## config.mk

```make
export PLATFORM = ihp-sg13g2
export DESIGN_NAME = mem_lsu
export DESIGN_NICKNAME = d
export VERILOG_FILES = /design/src/rtl/mem_lsu.sv
export SDC_FILE = /design/constraint.sdc
export NUM_CORES = 1
export LEC_CHECK = 0
export BUFFER_PORTS_ARGS = -buffer_cell sg13g2_buf_1
export CAP_MARGIN = 0
export CORE_ASPECT_RATIO = 0.8
export CORE_MARGIN = 20
export CORE_UTILIZATION = 48
export CTS_BUF_LIST = sg13g2_buf_16
export DETAILED_ROUTE_END_ITERATION = 7
export PLACE_DENSITY = 0.82
export SYNTH_ARGS = -nofsm -noshare
export SYNTH_HDL_FRONTEND = slang
export SYNTH_SLANG_ARGS = --single-unit
```

## constraint.sdc

```tcl
create_clock -name clk -period 1.2 [get_ports clk]
set_input_delay 0.06 -clock clk [delete_from_list [all_inputs] [get_ports clk]]
set_output_delay 0.06 -clock clk [all_outputs]
set_load 0.01 [all_outputs]
```

## src/rtl/mem_lsu.sv

```systemverilog
// Load/store unit: one outstanding data-memory access, big-endian lanes, bus wait timeout.
// Optional LSU_MISALIGN_EXC_EN: raise a misalignment error instead of force-aligning the address.
module mem_lsu #(
    parameter int ADDR_W      = 32,
    parameter int TIMEOUT_CYC = 255
) (
    input  logic              clk,
    input  logic              rst,
    input  logic              op_valid,
    output logic              op_ready,
    input  logic [3:0]        op_code,
    input  logic [ADDR_W-1:0] op_addr,
    input  logic [31:0]       op_wdata,
    input  logic [4:0]        op_rdest,
    output logic              bus_req,
    output logic              bus_we,
    output logic [ADDR_W-1:0] bus_addr,
    output logic [3:0]        bus_sel,
    output logic [31:0]       bus_wdata,
    input  logic              bus_ack,
    input  logic [31:0]       bus_rdata,
    output logic              wb_valid,
    output logic [4:0]        wb_rdest,
    output logic [31:0]       wb_data,
    output logic              stall,
    output logic              err,
    output logic [1:0]        err_code
);

    typedef enum logic [1:0] {S_IDLE, S_REQ, S_RESP} state_t;

    state_t              r_state, w_next;
    logic [15:0]         r_cnt;
    logic [ADDR_W-1:0]   r_addr;
    logic [3:0]          r_sel;
    logic [31:0]         r_wdata;
    logic                r_we;
    logic [2:0]          r_ldcode;
    logic [1:0]          r_off;
    logic [4:0]          r_rdest_q;
    logic [4:0]          r_wb_rdest;
    logic [31:0]         r_wb_data;
    logic                r_err;
    logic [1:0]          r_err_code;

    logic                w_illegal, w_is_load, w_byte, w_half, w_reject, w_accept, w_timeout;
    logic [1:0]          w_off;
    logic [3:0]          w_sel;
    logic [31:0]         w_wdata;
    logic [7:0]          w_lbyte;
    logic [15:0]         w_lhalf;
    logic [31:0]         w_ldata;

    always_comb begin
        w_illegal = op_code[3];
        w_is_load = (op_code <= 4'd4);
        w_byte    = (op_code == 4'd0) || (op_code == 4'd1) || (op_code == 4'd5);
        w_half    = (op_code == 4'd2) || (op_code == 4'd3) || (op_code == 4'd6);
        // Lane offset drops the low address bits a wider access cannot use.
        if (w_byte)      w_off = op_addr[1:0];
        else if (w_half) w_off = {op_addr[1], 1'b0};
        else             w_off = 2'b00;
        w_sel = 4'b1111;
        if (w_byte) begin
            case (w_off)
                2'd0:    w_sel = 4'b1000;
                2'd1:    w_sel = 4'b0100;
                2'd2:    w_sel = 4'b0010;
                default: w_sel = 4'b0001;
            endcase
        end else if (w_half) begin
            w_sel = w_off[1] ? 4'b0011 : 4'b1100;
        end
        if (w_byte)      w_wdata = {4{op_wdata[7:0]}};
        else if (w_half) w_wdata = {2{op_wdata[15:0]}};
        else             w_wdata = op_wdata;
`ifdef LSU_MISALIGN_EXC_EN
        w_reject = w_illegal || (w_half && op_addr[0]) || (!w_byte && !w_half && (op_addr[1:0] != 2'b00));
`else
        w_reject = w_illegal;
`endif
        w_accept  = (r_state == S_IDLE) && op_valid && !w_reject;
        w_timeout = (({1'b0, r_cnt} + 17'd1) == 17'(TIMEOUT_CYC));
    end

    always_comb begin
        case (r_off)
            2'd0:    w_lbyte = bus_rdata[31:24];
            2'd1:    w_lbyte = bus_rdata[23:16];
            2'd2:    w_lbyte = bus_rdata[15:8];
            default: w_lbyte = bus_rdata[7:0];
        endcase
        w_lhalf = r_off[1] ? bus_rdata[15:0] : bus_rdata[31:16];
        case (r_ldcode)
            3'd0:    w_ldata = {{24{w_lbyte[7]}}, w_lbyte};
            3'd1:    w_ldata = {24'd0, w_lbyte};
            3'd2:    w_ldata = {{16{w_lhalf[15]}}, w_lhalf};
            3'd3:    w_ldata = {16'd0, w_lhalf};
            default: w_ldata = bus_rdata;
        endcase
    end

    always_ff @(posedge clk) begin
        if (rst) r_state <= S_IDLE;
        else     r_state <= w_next;
    end

    // Ack wins over timeout when both land in the same cycle.
    always_comb begin
        w_next = r_state;
        case (r_state)
            S_IDLE: if (w_accept) w_next = S_REQ;
            S_REQ: begin
                if (bus_ack)        w_next = r_we ? S_IDLE : S_RESP;
                else if (w_timeout) w_next = S_IDLE;
            end
            S_RESP:  w_next = S_IDLE;
            default: w_next = S_IDLE;
        endcase
    end

    always_ff @(posedge clk) begin
        if (rst) begin
            r_cnt      <= '0;
            r_addr     <= '0;
            r_sel      <= '0;
            r_wdata    <= '0;
            r_we       <= 1'b0;
            r_ldcode   <= '0;
            r_off      <= '0;
            r_rdest_q  <= '0;
            r_wb_rdest <= '0;
            r_wb_data  <= '0;
            r_err      <= 1'b0;
            r_err_code <= '0;
        end else begin
            r_err <= 1'b0;
            if (r_state == S_IDLE && op_valid) begin
                if (w_illegal) begin
                    r_err      <= 1'b1;
                    r_err_code <= 2'd3;
                end else if (w_reject) begin
                    r_err      <= 1'b1;
                    r_err_code <= 2'd2;
                end else begin
                    r_addr    <= {op_addr[ADDR_W-1:2], 2'b00};
                    r_sel     <= w_sel;
                    r_wdata   <= w_wdata;
                    r_we      <= !w_is_load;
                    r_ldcode  <= op_code[2:0];
                    r_off     <= w_off;
                    r_rdest_q <= op_rdest;
                    r_cnt     <= '0;
                end
            end else if (r_state == S_REQ) begin
                if (bus_ack) begin
                    if (!r_we) begin
                        r_wb_data  <= w_ldata;
                        r_wb_rdest <= r_rdest_q;
                    end
                end else if (w_timeout) begin
                    r_err      <= 1'b1;
                    r_err_code <= 2'd1;
                end else begin
                    r_cnt <= r_cnt + 16'd1;
                end
            end
        end
    end

    assign op_ready  = (r_state == S_IDLE);
    assign stall     = !op_ready;
    assign bus_req   = (r_state == S_REQ);
    assign bus_we    = (r_state == S_REQ) && r_we;
    assign bus_addr  = r_addr;
    assign bus_sel   = r_sel;
    assign bus_wdata = r_wdata;
    assign wb_valid  = (r_state == S_RESP);
    assign wb_rdest  = r_wb_rdest;
    assign wb_data   = r_wb_data;
    assign err       = r_err;
    assign err_code  = r_err_code;

endmodule

```

# --- Word-level counts from Yosys, hierarchy flattened ---
# Index checks and enable logic that the tools add are counted.
word_totals:
  wordCells: 93
  ff_bits: 135
  out_inout_bits: 113
op_classes:
  n_eq_ne: 21
  n_lt_le_gt_ge: 1
  reduce_logical: 22
  n_bitwise: 3
  mux: 31
  addsub: 2
op_table:
  columns: ["cell", "n"]
  rows:
  - ["$pmux W32 S4", 1]
  - ["$mux W16", 6]
  - ["$mux W32", 2]
  - ["$pmux W8 S3", 1]
  - ["$mux W2", 11]
  - ["$add A16 B1 Y17 const B", 1]
  - ["$eq A17 B8 Y1 const B", 1]
  - ["$add A16 B1 Y16 const B", 1]
  - ["$mux W4", 3]
  - ["$pmux W4 S3", 1]
  - ["$reduce_and A4 Y1", 3]
  - ["$eq A4 B2 Y1 const B", 2]
  - ["$eq A4 B3 Y1 const B", 2]
  - ["$eq A2 B1 Y1 const B", 3]
  - ["$eq A2 B2 Y1 const B", 3]
  - ["$eq A3 B2 Y1 const B", 2]
  - ["$logic_not A2 Y1", 3]
  - ["$ne A2 B1 Y1 const B", 3]
  - ["$mux W1", 5]
  - ["$eq A4 B1 Y1 const B", 1]
  - ["$le A4 B3 Y1 const B", 1]
  - ["$logic_not A4 Y1", 1]
  - ["$logic_or A1 B1 Y1", 4]
  - ["$ne A2 B2 Y1 const B", 2]
  - ["9 further kinds", 17]

# --- Longest topological paths before layout ---
# Gate-level depths: netlist of run 1.
depth:
  ltp_word: 8
  ltp_mapped: 9
  depth_no_buf: 6

# --- Least setup slack after synthesis of run 1 ---
# No wires, ideal clock.
synth_timing:
  kind: "flip-flop to flip-flop"
  start: "reg r_cnt[2]"
  end: "reg r_err, in the netlist err"
  arrival_ns: 1.128
  slack_ns: -0.054
  required_ns: 1.074
  n_path_buf: 1
  stages_incl_launch_ff: 7
  path_cell_list: "dfrbpq_1 -> buf_16 -> nand4_1 -> nor4_1 -> mux2_1 -> or3_2 -> a21oi_1"
synth_between:
  elab_chain_len: 6
synth_rtl:
  columns: ["item", "line", "text"]
  rows:
  - ["start, declared", "33", "logic [15:0] r_cnt;"]
  - ["start signal, assigned", "165", "r_cnt <= r_cnt + 16'd1;"]
  - ["$add A16 B1 Y17", "83", "w_timeout = (({1'b0, r_cnt} + 17'd1) == 17'(TIMEOUT_CYC));"]
  - ["$eq A17 B8 Y1", "83", null]
  - ["$mux W1", "161", "end else if (w_timeout) begin"]
  - ["$mux W1", "156", "if (bus_ack) begin"]
  - ["$mux W1", "155", "end else if (r_state == S_REQ) begin"]
  - ["$mux W1", "138", "if (r_state == S_IDLE && op_valid) begin"]
  - ["end signal, assigned", "137", "r_err <= 1'b0;"]
  - ["end signal, assigned", "140", "r_err <= 1'b1;"]
  - ["end signal, assigned", "162", "r_err <= 1'b1;"]
  - ["end, declared", "43", "logic r_err;"]
# No other way between the ends.
# A chain may end at the register's enable or synchronous reset.

# --- Final worst setup path of run 1 ---
layout_timing:
  start: "reg r_cnt[10]"
  end: "reg r_err_code[1], in the netlist err_code[1]"
layout_between:
  elab_chain_len: 4
layout_rtl:
  columns: ["item", "line", "text"]
  rows:
  - ["$add A16 B1 Y17", "83", null]
  - ["$eq A17 B8 Y1", "83", null]
  - ["$reduce_bool A2 Y1 (no line)", null, null]
  - ["$reduce_and A4 Y1 (no line)", null, null]
  - ["end signal, assigned", "135", "r_err_code <= '0;"]
  - ["end signal, assigned", "141", "r_err_code <= 2'd3;"]
  - ["end signal, assigned", "144", "r_err_code <= 2'd2;"]
  - ["end, declared", "44", "logic [1:0] r_err_code;"]
# No other way between the ends.

==> out/qor.yml, run 1 <==
drc_errors: 0
drive_above_1_share_pct: 8.93
grt_busiest_layer: "Metal2"
yosys_register_bits: 135
start_util_pct: 49.7
reg2reg_setup_slack_ns: -0.04
slew_headroom_pct: 90.1
place.gp.congestion: 0.615
finalCriticalPeriod_ns: 1.24
synth_top_area_share_pct: 52.9
clock_tree.buffer_depth: 3
place_area_sq_um: 15600
vdd_drop_max_uv: 18100
drv_fanout: 1
worst_pin_slew_ns: 0.249
grt_pass1_wl_mm: 53.7
wl_per_cell_microns: 26.9
cts-htree-levels: 5
power_density_nw_per_um2: 807
drv_slew: 0
cp_slowest_cell: "mux2_1"
hold_depth: 3
grt_util_metal3_pct: 17.8
violations: "max-fanout violations, negative setup slack"
antenna_cells: 0
cp-end-kind: "flip-flop"
syn2layout_area_growth_pct: 53.1
grt_pass1_vias: 7515
p_int_mw: 12.8
place_inst: 1199
n_tap_cell: 0
ys_seq_area_share_pct: 52.9
dr_total_vias: 7524
crit_path_start_kind: "flip-flop"
power_leakage_nw: 540
wl_mm: 35.9
fin_cells: 1333
num_rows: 37
pin_count: 222
synthFlopType: "dfrbpq_1"
yosys.area.top_type: "dfrbpq_1"
portBuffers: 219
metal4_usage_pct: 0.110
cts_tree: "built"
hpwl_mm: 25.7
combPwrFrac_pct: 7.1
crit_type: "reg -> reg"
finalInstanceArea_sq_um: 19200
crit_fanout: 3
grt_util_metal2_pct: 29.9
setup_slack_ns: -0.0415
clk_pin_slew_ns: 0.02
max-cap-violations: 0
hold_viol_final: 0
hold_start: "bus_rdata[23]"
clk_latency_ns: 0.29
cp.arrival_ns: 1.41
dieWidth_microns: 220
die_area_sq_um: 40700
drt_iter0_markers: 448
synth.top_cells.by_area: "dfrbpq_1 53%, a21oi_1 8.8%, nand2_1 8.4%"
grt_usage_pct: 11.6
sw_frac_of_total_pct: 17.4
drt-pass1-iter-count: 5
die_h_microns: 184
netlist_instances: 790
fmax_mhz: 805
synth_area_sq_um: 12500
r2r_cells: 6
final_nets: 1437
antenna_found_initial: 0
finalSetupViolCount: 4
fin_skew_ns: 0.00688
fillers: 1048
hold-path-endpoint: "wb_data[23]"
clkSinkCount: 135
finalCritPeriodShare_pct: 103
viasPerCell: 5.64
p_sw_mw: 2.70
cts-root-buf: "buf_16"
core_area_sq_um: 25200
clockPowerShare_pct: 51.3
status: "finished, violations left"
r2r-end: "err_code[1]"
rsz0062_at_grt: "true"
cts_buffers: 49
ys_warn_count: 1
hp-class: "in -> reg"
reg2reg_from: "r_cnt[10]"
grt_max_degree: 17
grt-ovfl-total: 0
synth_cell_type_count: 37
slowest_delay_ns: 0.22
path_cells: "nand4_1, buf_2, nor4_2, mux2_1, or3_2, and2_1"
critPathRequiredTime_ns: 1.37
pwr-share-seq_pct: 41.5
ant_nets: 0
synth.avg_cell_area_sq_um: 15.8
## metrics by stage
step	setup WS, ns	total power, mW	setup TNS (ns)	util [%]	hold slack (ns)
final	-0.0415	15.5	-0.117	76.1	0.0122
after global routing	-0.0862	15.8	-0.400	76.1	0.00983
after CTS	0.00234	15.4	0	75.4	0.00433
after detailed placement	-0.0317	7.36	-0.180	62.0	0.225
after global placement	0.0395	7.34	0	62.0	0.224
after floorplan	0.00319	6.93	0	-	0.166
## synthesized netlist by cell type (2+ instances only)
cell type	number
nand2_1	144
dfrbpq_1	135
a21oi_1	122
o21ai_1	86
buf_1	48
nor2_1	42
nand3_1	32
inv_1	21
a22oi_1	20
mux2_1	20
buf_2	18
nand2b_1	16
nor2b_1	15
nor3_1	13
nand4_1	8
and2_1	7
nand3b_1	6
a21o_1	5
buf_4	5
or2_1	5
nor4_1	4
nor2_2	2
nor4_2	2
## power groups by stage
stage | clock network, mW | logic [mW] | registers (mW)
after detailed placement | 0 | 0.907 | 6.46
final | 7.93 | 1.10 | 6.42
after CTS | 7.96 | 1.05 | 6.42
after floorplan | 0 | 0.462 | 6.47
after global placement | 0 | 0.887 | 6.45
after global routing | 8.20 | 1.20 | 6.44
## sequential cells by signal, summed over array words and instances, names as in the netlist, 3 cells and up
register   count
bus_wdata     32
r_rdest_q      5
r_ldcode       3
wb_data       32
r_cnt         16
wb_rdest       5
bus_sel        4
bus_addr      30
## how the worst max path moves through the flow
stage	from	endpoint
floorplan	r_cnt[2]	err
global placement	r_cnt[13]	err
detailed placement	r_state[0]	bus_addr[4]
CTS	r_state[0]	bus_addr[18]
global route	r_cnt[10]	err_code[1]
finish	r_cnt[10]	err_code[1]
## repair_timing
action / 4_1_cts / 5_1_grt
resized for setup: 4 / 30
hold endpoints to repair: 67 / 0
hold buffers: 65 / 0
setup buffers: 6 / 7
pin swaps: 3 / 10
endpoints found under the setup margin: 21 / 95
## final cells by class
cell class,instances,area [sq um],area share [%]
timing repair buffer,425,3980,20.8
sequential,135,6620,34.6
tie,137,994,5.19
inverter,21,114,0.597
multi-input combinational,559,5170,27.0
clock inverter,7,38.1,0.199
clock buffer,49,2220,11.6
## layout by cell type, fill, tap and decap left out, drive strengths merged
cell type | Yosys | layout
a21oi | 123 | 123
or3 | 1 | 1
tiehi | 1 | 135
nand3 | 32 | 32
nand3b | 6 | 6
nand4 | 8 | 8
or4 | 1 | 1
nor2 | 44 | 44
xnor2 | 1 | 1
buf | 73 | 409
inv | 21 | 28
o21ai | 86 | 86
and2 | 7 | 7
dlygate4sd3 | 0 | 65
a221oi | 1 | 1
or2 | 6 | 6
nor2b | 15 | 15
nand2b | 16 | 16
nand2 | 145 | 145
a21o | 5 | 5
a22oi | 20 | 20
dfrbpq | 135 | 135
tielo | 1 | 2
and3 | 1 | 1
nor3 | 14 | 14
mux2 | 20 | 20
nor4 | 6 | 6
mux4 | 1 | 1
## worst max-delay path: cells and delay by family (launching register included)
kind / cells / cell delay, ns
buffers and inverters: 1 / 0.12
flip-flops: 1 / 0.18
multiplexers: 1 / 0.22
AND/OR/NAND/NOR: 4 / 0.60
## cell families (layout without fill, tap and decap cells)
family | count (synthesis) | after routing | share of synthesized area [%]
xor+xnor | 1 | 1 | 0.116
buf+inv | 94 | 502 | 6.14
other cells | 2 | 137 | 0.116
mux | 21 | 21 | 3.21
simple gates | 302 | 302 | 20.0
flops | 135 | 135 | 52.9
compound gates | 235 | 235 | 17.6
## routing by layer
| metal | wire, microns | up-vias |
|---|---|---|
| Metal5 | 100 | - |
| Metal4 | 1640 | 12 |
| Metal3 | 15400 | 304 |
| Metal2 | 18800 | 3463 |
| Metal1 | - | 3745 |
Note: power is estimated with default switching activity, not from simulation.
==> inputs of run 2 (changes only) <==
==> constraint.sdc (replaced) <==
create_clock -name clk -period 1.2 [get_ports clk]
set_input_delay 0.24 -clock clk [delete_from_list [all_inputs] [get_ports clk]]
set_output_delay 0.24 -clock clk [all_outputs]
set_load 0.01 [all_outputs]
==> run 2 against run 1 <==
Against the previous run:
- the flow finishes with violations (max-fanout violations)
- non-clock buffer count shrank 65
- clock skew grew 0.012 ns
- worst hold slack gained 0.11 ns
- design area shrank 5.3%
- core utilization shrank 4.0 points
- register-to-register slack gained 0.04 ns
- wire length shrank 9.0%
- final cell count shrank 4.9%
- critical path type unchanged
==> out/qor.yml, run 2 (synthesis results as in run 1) <==
finalCritPeriodShare_pct: 99.9  # -3.6 points
power_leakage_nw: 577  # +6.8%
hp-class: "in -> reg"
antenna_cells: 0  # unchanged
slowest_delay_ns: 0.22  # about the same
cpLargestDelayFamily: "simple AND/OR/NAND/NOR gates"
syn2layout_area_growth_pct: 45.0
hold_depth: 3  # unchanged
hold_buffers: 0  # -100%
critPathLaunch: "r_cnt[0]"
hold_viol_final: 0  # unchanged
final_common_cell: "buf_1"
max-cap-violations: 0  # unchanged
place_inst: 1201  # +0.17%
drv_slew: 0  # unchanged
num_rows: 37  # unchanged
grt_usage_pct: 10.6  # -0.97 points
grt_max_degree: 17  # unchanged
reg2reg_setup_slack_ns: 0.002  # +0.04 ns
drt-pass1-iter-count: 5  # unchanged
vdd_drop_max_uv: 24000  # +33%
hold-path-endpoint: "bus_addr[31]"
cts-htree-levels: 5  # unchanged
regArea_sq_um: 6620  # about the same
reg2reg_from: "r_cnt[0]"
clock_tree.buffer_depth: 3  # unchanged
drv_fanout: 1  # unchanged
drive_above_1_share_pct: 10.0  # +1.1 points
r2r-end: "err"
final_nets: 1372  # -4.5%
hold_start: "op_addr[31]"
start_util_pct: 49.7  # unchanged
r2r_cells: 6  # unchanged
dr_total_vias: 6908  # -8.2%
violations: "max-fanout violations"
status: "finished, violations left"
pin_count: 222  # unchanged
finalInstanceArea_sq_um: 18100  # -5.3%
wl_mm: 32.6  # -9.0%
cts_buffers: 49  # unchanged
drc_errors: 0  # unchanged
cp.arrival_ns: 1.36  # -0.05 ns
clkSinkCount: 135  # unchanged
viasPerCell: 5.45  # -3.5%
wl_per_cell_microns: 25.7  # -4.4%
power_density_nw_per_um2: 842  # +4.3%
cp.depth: 6  # unchanged
crit_type: "reg -> reg"
cts_tree: "built"
crit_path_start_kind: "flip-flop"
path_cells: "nand4_1, buf_2, nor4_2, mux2_1, or3_2, a21oi_2"
grt-ovfl-total: 0  # unchanged
grt_pass1_vias: 7140  # -5.0%
cts-root-buf: "buf_16"
fin_total_pwr_mw: 15.3  # -1.2%
slew_headroom_pct: 89.7  # -0.33 points
worst_pin_slew_ns: 0.258  # +0.00821 ns
crit_fanout: 3  # unchanged
drt_iter0_markers: 341  # -24%
critPathRequiredTime_ns: 1.37  # about the same
core_area_sq_um: 25200  # unchanged
clk_pin_slew_ns: 0.02  # about the same
multiInputGateArea_sq_um: 5160  # -0.25%
rsz0062_at_grt: "true"
grt_pass1_wl_mm: 49.3  # -8.1%
antenna_found_initial: 0  # unchanged
ant_nets: 0  # unchanged
die_h_microns: 184  # unchanged
fmax_mhz: 834  # +3.6%
finalCriticalPeriod_ns: 1.20  # -0.0431 ns
cp_slowest_cell: "mux2_1"
place_area_sq_um: 15700  # +0.42%
clk_latency_ns: 0.29  # about the same
dieWidth_microns: 220  # unchanged
finalSetupViolCount: 0  # -4
portBuffers: 219  # unchanged
fillers: 1132  # +8.0%
fin_cells: 1268  # -4.9%
cp-end-kind: "flip-flop"
layout_common_cells: "308 x buf_1, 143 x nand2_1, 135 x tiehi"
fin_skew_ns: 0.0189  # +0.0120 ns
critPathBufInv: 1  # unchanged
place.gp.congestion: 0.613  # -0.29%
n_tap_cell: 0  # unchanged
die_area_sq_um: 40700  # unchanged
hpwl_mm: 25.8  # +0.57%
## run 2: cell count changes in the layout (fill, tap and decap cells not counted), sizes merged
cell,change
dlygate4sd3,-65
## run 2: stage by stage
step / hold slack [ns] / worst slack [ns] / TNS (ns) / util, %
final: 0.121 / 0.00161 / 0 / 72.1
after global routing: 0.0833 / -0.0600 / -0.361 / 72.1
after CTS: 0.0941 / 0.000413 / 0 / 71.3
after detailed placement: 0.285 / -0.0201 / -0.0629 / 62.3
after global placement: 0.279 / 0.0154 / 0 / 62.2
after floorplan: 0.273 / 0.00319 / 0 / -
## run 2: how the worst max path moves through the flow
stage                          endpoint  slack [ns]
after global routing        err_code[1]       -0.06
final                               err       0.002
after global placement    bus_wdata[25]        0.02
after floorplan                     err       0.003
after detailed placement  bus_wdata[18]       -0.02
after CTS                   bus_addr[3]      0.0004
## run 2: cell type report
type / count / share of cell area (%)
clock inverters: 7 / 0.210
tie cells: 137 / 5.48
repair buffers: 360 / 16.4
flip-flops and latches: 135 / 36.5
inverters: 21 / 0.660
clock buffers: 49 / 12.3
multi-input cells: 559 / 28.5
## run 2: what timing repair did
| item | CTS | global route |
|---|---|---|
| pin swaps | 2 | 12 |
| cloned | 0 | 0 |
| endpoints found under the setup margin | 5 | 88 |
| resized for setup | 1 | 32 |
| setup buffers | 1 | 11 |
## run 2: metal layers
layer   wire, microns  share of wire [%]  global-route usage, %
Metal5             36               0.11                      0
Metal4           1060                3.2                 0.0988
Metal3          14900                 46                   17.4
Metal2          16700                 51                   26.0
## run 2: where the power goes
part	total (mW)	switching, mW	internal (mW)
Clock	7.90	1.98	5.92
Combinational	0.954	0.568	0.385
Sequential	6.42	0.0723	6.35
Total	15.3	2.62	12.7
## run 2: worst register-to-register path: stages, from the launching register on
cell	delay, ns
dfrbpq_1	0.20
nand4_1	0.13
buf_2	0.12
nor4_2	0.14
mux2_1	0.22
or3_2	0.19
a21oi_2	0.08
==> inputs of run 3 (changes only) <==
- CAP_MARGIN: 0 -> default
- clock period: 1.2 -> 1 ns (I/O delays scaled with it)
==> run 3 against run 2 <==
Against the previous run:
- the flow finishes with violations (max-fanout violations, negative setup slack)
- combinational power is 83% higher
- clock-buffer cell count stayed put
- core utilization up 12 points
- sequential power rose by 20%
- final cell count increased by 6.9%
- non-clock buffer count increased by 87
- global-route usage is 2.0 points higher
- clock power rose by 21%
==> out/qor.yml, run 3 (synthesis results as in run 1) <==
tns_ns: -16.89  # -16.89 ns
num_rows: 37  # unchanged
worst_pin_slew_ns: 0.289  # +0.0314 ns
sw_frac_of_total_pct: 18.3  # +1.2 points
path_cells: "or2_2, buf_8, inv_4, buf_1, and2_2, buf_8, a21oi_1, o21ai_1, a21oi_1"
ant_nets: 0  # unchanged
layout_common_cells: "312 x buf_1, 135 x tiehi, 122 x dfrbpq_1"
portBuffers: 219  # unchanged
finalCritPeriodShare_pct: 126  # +26 points
cts_buffers: 49  # unchanged
critPathRequiredTime_ns: 1.15  # -0.22 ns
syn2layout_area_growth_pct: 69.1
place.gp.congestion: 0.616  # +0.42%
final_common_cell: "buf_1"
n_tap_cell: 0  # unchanged
power_density_nw_per_um2: 901  # +6.9%
dp_slack_ns: -0.185  # -0.165 ns
rsz0062_at_grt: "true"
fillers: 765  # -32%
hold_viol_final: 0  # unchanged
fin_total_pwr_mw: 19.0  # +25%
viasPerCell: 6.09  # +12%
finalCriticalPeriod_ns: 1.26  # +0.0604 ns
die_h_microns: 184  # unchanged
clk_latency_ns: 0.29  # about the same
hp-class: "in -> reg"
crit_fanout: 7  # +4
status: "finished, violations left"
wl_mm: 43.3  # +33%
dieWidth_microns: 220  # unchanged
finish.utilization_pct: 84.0  # +12 points
fmax_mhz: 794  # -4.8%
violations: "max-fanout violations, negative setup slack"
die_area_sq_um: 40700  # unchanged
antenna_cells: 0  # unchanged
max-cap-violations: 0  # unchanged
r2r_cells: 9  # +3
r2r-end: "r_cnt[11]"
crit_type: "reg -> reg"
hold_depth: 3  # unchanged
cp.arrival_ns: 1.41  # +0.05 ns
grt_pass1_wl_mm: 57.6  # +17%
slew_headroom_pct: 88.5  # -1.3 points
vdd_drop_max_uv: 36800  # +54%
cts-htree-levels: 5  # unchanged
hold_buffers: 0  # unchanged
drt-pass1-iter-count: 5  # unchanged
crit_path_start_kind: "flip-flop"
drc_errors: 0  # unchanged
dr_total_vias: 8253  # +19%
p_sw_mw: 3.49  # +33%
finalSetupViolCount: 140  # +140
grt_usage_pct: 12.6  # +2.0 points
reg2reg_setup_slack_ns: -0.26  # -0.26 ns
slowest_delay_ns: 0.20  # -0.02 ns
cp_slowest_cell: "dfrbpq_2"
clockPowerShare_pct: 50.3  # -1.4 points
grt-ovfl-total: 0  # unchanged
p_int_mw: 15.6  # +23%
reg2reg_from: "r_state[0]"
antenna_found_initial: 0  # unchanged
drt-metal2-wl_mm: 21.9  # +32%
grt_pass1_vias: 7797  # +9.2%
power_leakage_nw: 499  # -13%
clkSinkCount: 135  # unchanged
clock_tree.buffer_depth: 3  # unchanged
clk_pin_slew_ns: 0.02  # about the same
start_util_pct: 49.7  # unchanged
final_nets: 1459  # +6.3%
wl_per_cell_microns: 31.9  # +24%
cts_tree: "built"
hold-path-endpoint: "bus_addr[13]"
cp-end-kind: "flip-flop"
setup_slack_ns: -0.259  # -0.260 ns
drv_slew: 0  # unchanged
dr_wl_metal3_mm: 17.4  # +17%
hold_start: "op_addr[13]"
core_area_sq_um: 25200  # unchanged
fin_skew_ns: 0.00659  # -0.0123 ns
pwr-share-seq_pct: 40.5  # -1.5 points
hold_slack_ns: 0.0854  # -0.0357 ns
combPwrFrac_pct: 9.2  # +3.0 points
drive_above_1_share_pct: 28.5  # +19 points
hpwl_mm: 26.3  # +2.0%
cts-root-buf: "buf_16"
grt_max_degree: 17  # unchanged
wl_metal4_mm: 3.90  # +270%
drt_iter0_markers: 623  # +83%
drv_fanout: 1  # unchanged
pin_count: 222  # unchanged
-- run 3: area by class of cell --
cell class                 instances  area (sq um)  share of cell area, %
sequential                       135          6640                   31.4
multi-input combinational        559          5950                   28.2
timing repair buffer             447          5170                   24.4
clock buffer                      49          2220                   10.5
tie                              137           994                   4.70
inverter                          21           125                  0.592
clock inverter                     8          43.5                  0.206
-- run 3: what timing repair did --
item                       4_1_cts  5_1_grt
setup endpoints to repair      135      140
gates resized for setup        196      135
gates cloned                     0        0
pin swaps                       93       91
setup buffers                   35       33
-- run 3: routing by layer --
| metal | up-vias | track usage [%] | part of all wire (%) |
|---|---|---|---|
| Metal1 | 3816 | - | - |
| Metal2 | 3892 | 32.9 | 51 |
| Metal3 | 537 | 18.5 | 40 |
| Metal4 | 8 | 0.768 | 9.0 |
| Metal5 | - | 0 | 0.067 |
-- run 3: worst max path at each step --
stage | from | end | slack, ns | depth (start not counted)
after floorplan | r_cnt[4] | err_code[1] | -0.14 | 6
after global placement | op_code[1] | bus_wdata[16] | -0.16 | 7
after detailed placement | op_code[1] | bus_wdata[20] | -0.18 | 7
after CTS | r_cnt[6] | err | -0.15 | 6
after global routing | r_state[0] | r_cnt[11] | -0.32 | 9
final | r_state[0] | r_cnt[11] | -0.26 | 9
-- run 3: power groups by stage --
stage	Clock, mW	Combinational (mW)	Sequential (mW)
floorplan	0	0.597	7.77
global placement	0	1.15	7.74
detailed placement	0	1.18	7.74
CTS	9.54	1.46	7.70
global route	9.86	1.86	7.73
finish	9.58	1.75	7.72
-- run 3: worst max-delay path, delay by kind of cell, from the launching register on --
| kind | cells | cell delay [ns] |
|---|---|---|
| AO/OA/AOI/OAI | 3 | 0.29 |
| flip-flops | 1 | 0.20 |
| AND/OR/NAND/NOR | 2 | 0.33 |
| buffers and inverters | 4 | 0.29 |
-- run 3: metrics by stage --
stage / instance area, sq um / instances
2_1_floorplan: 13700 / 925
3_3_place_gp: 16200 / 1240
3_5_place_dp: 16200 / 1240
4_1_cts: 20100 / 1329
5_1_grt: 21100 / 1356
6_report: 21100 / 1356
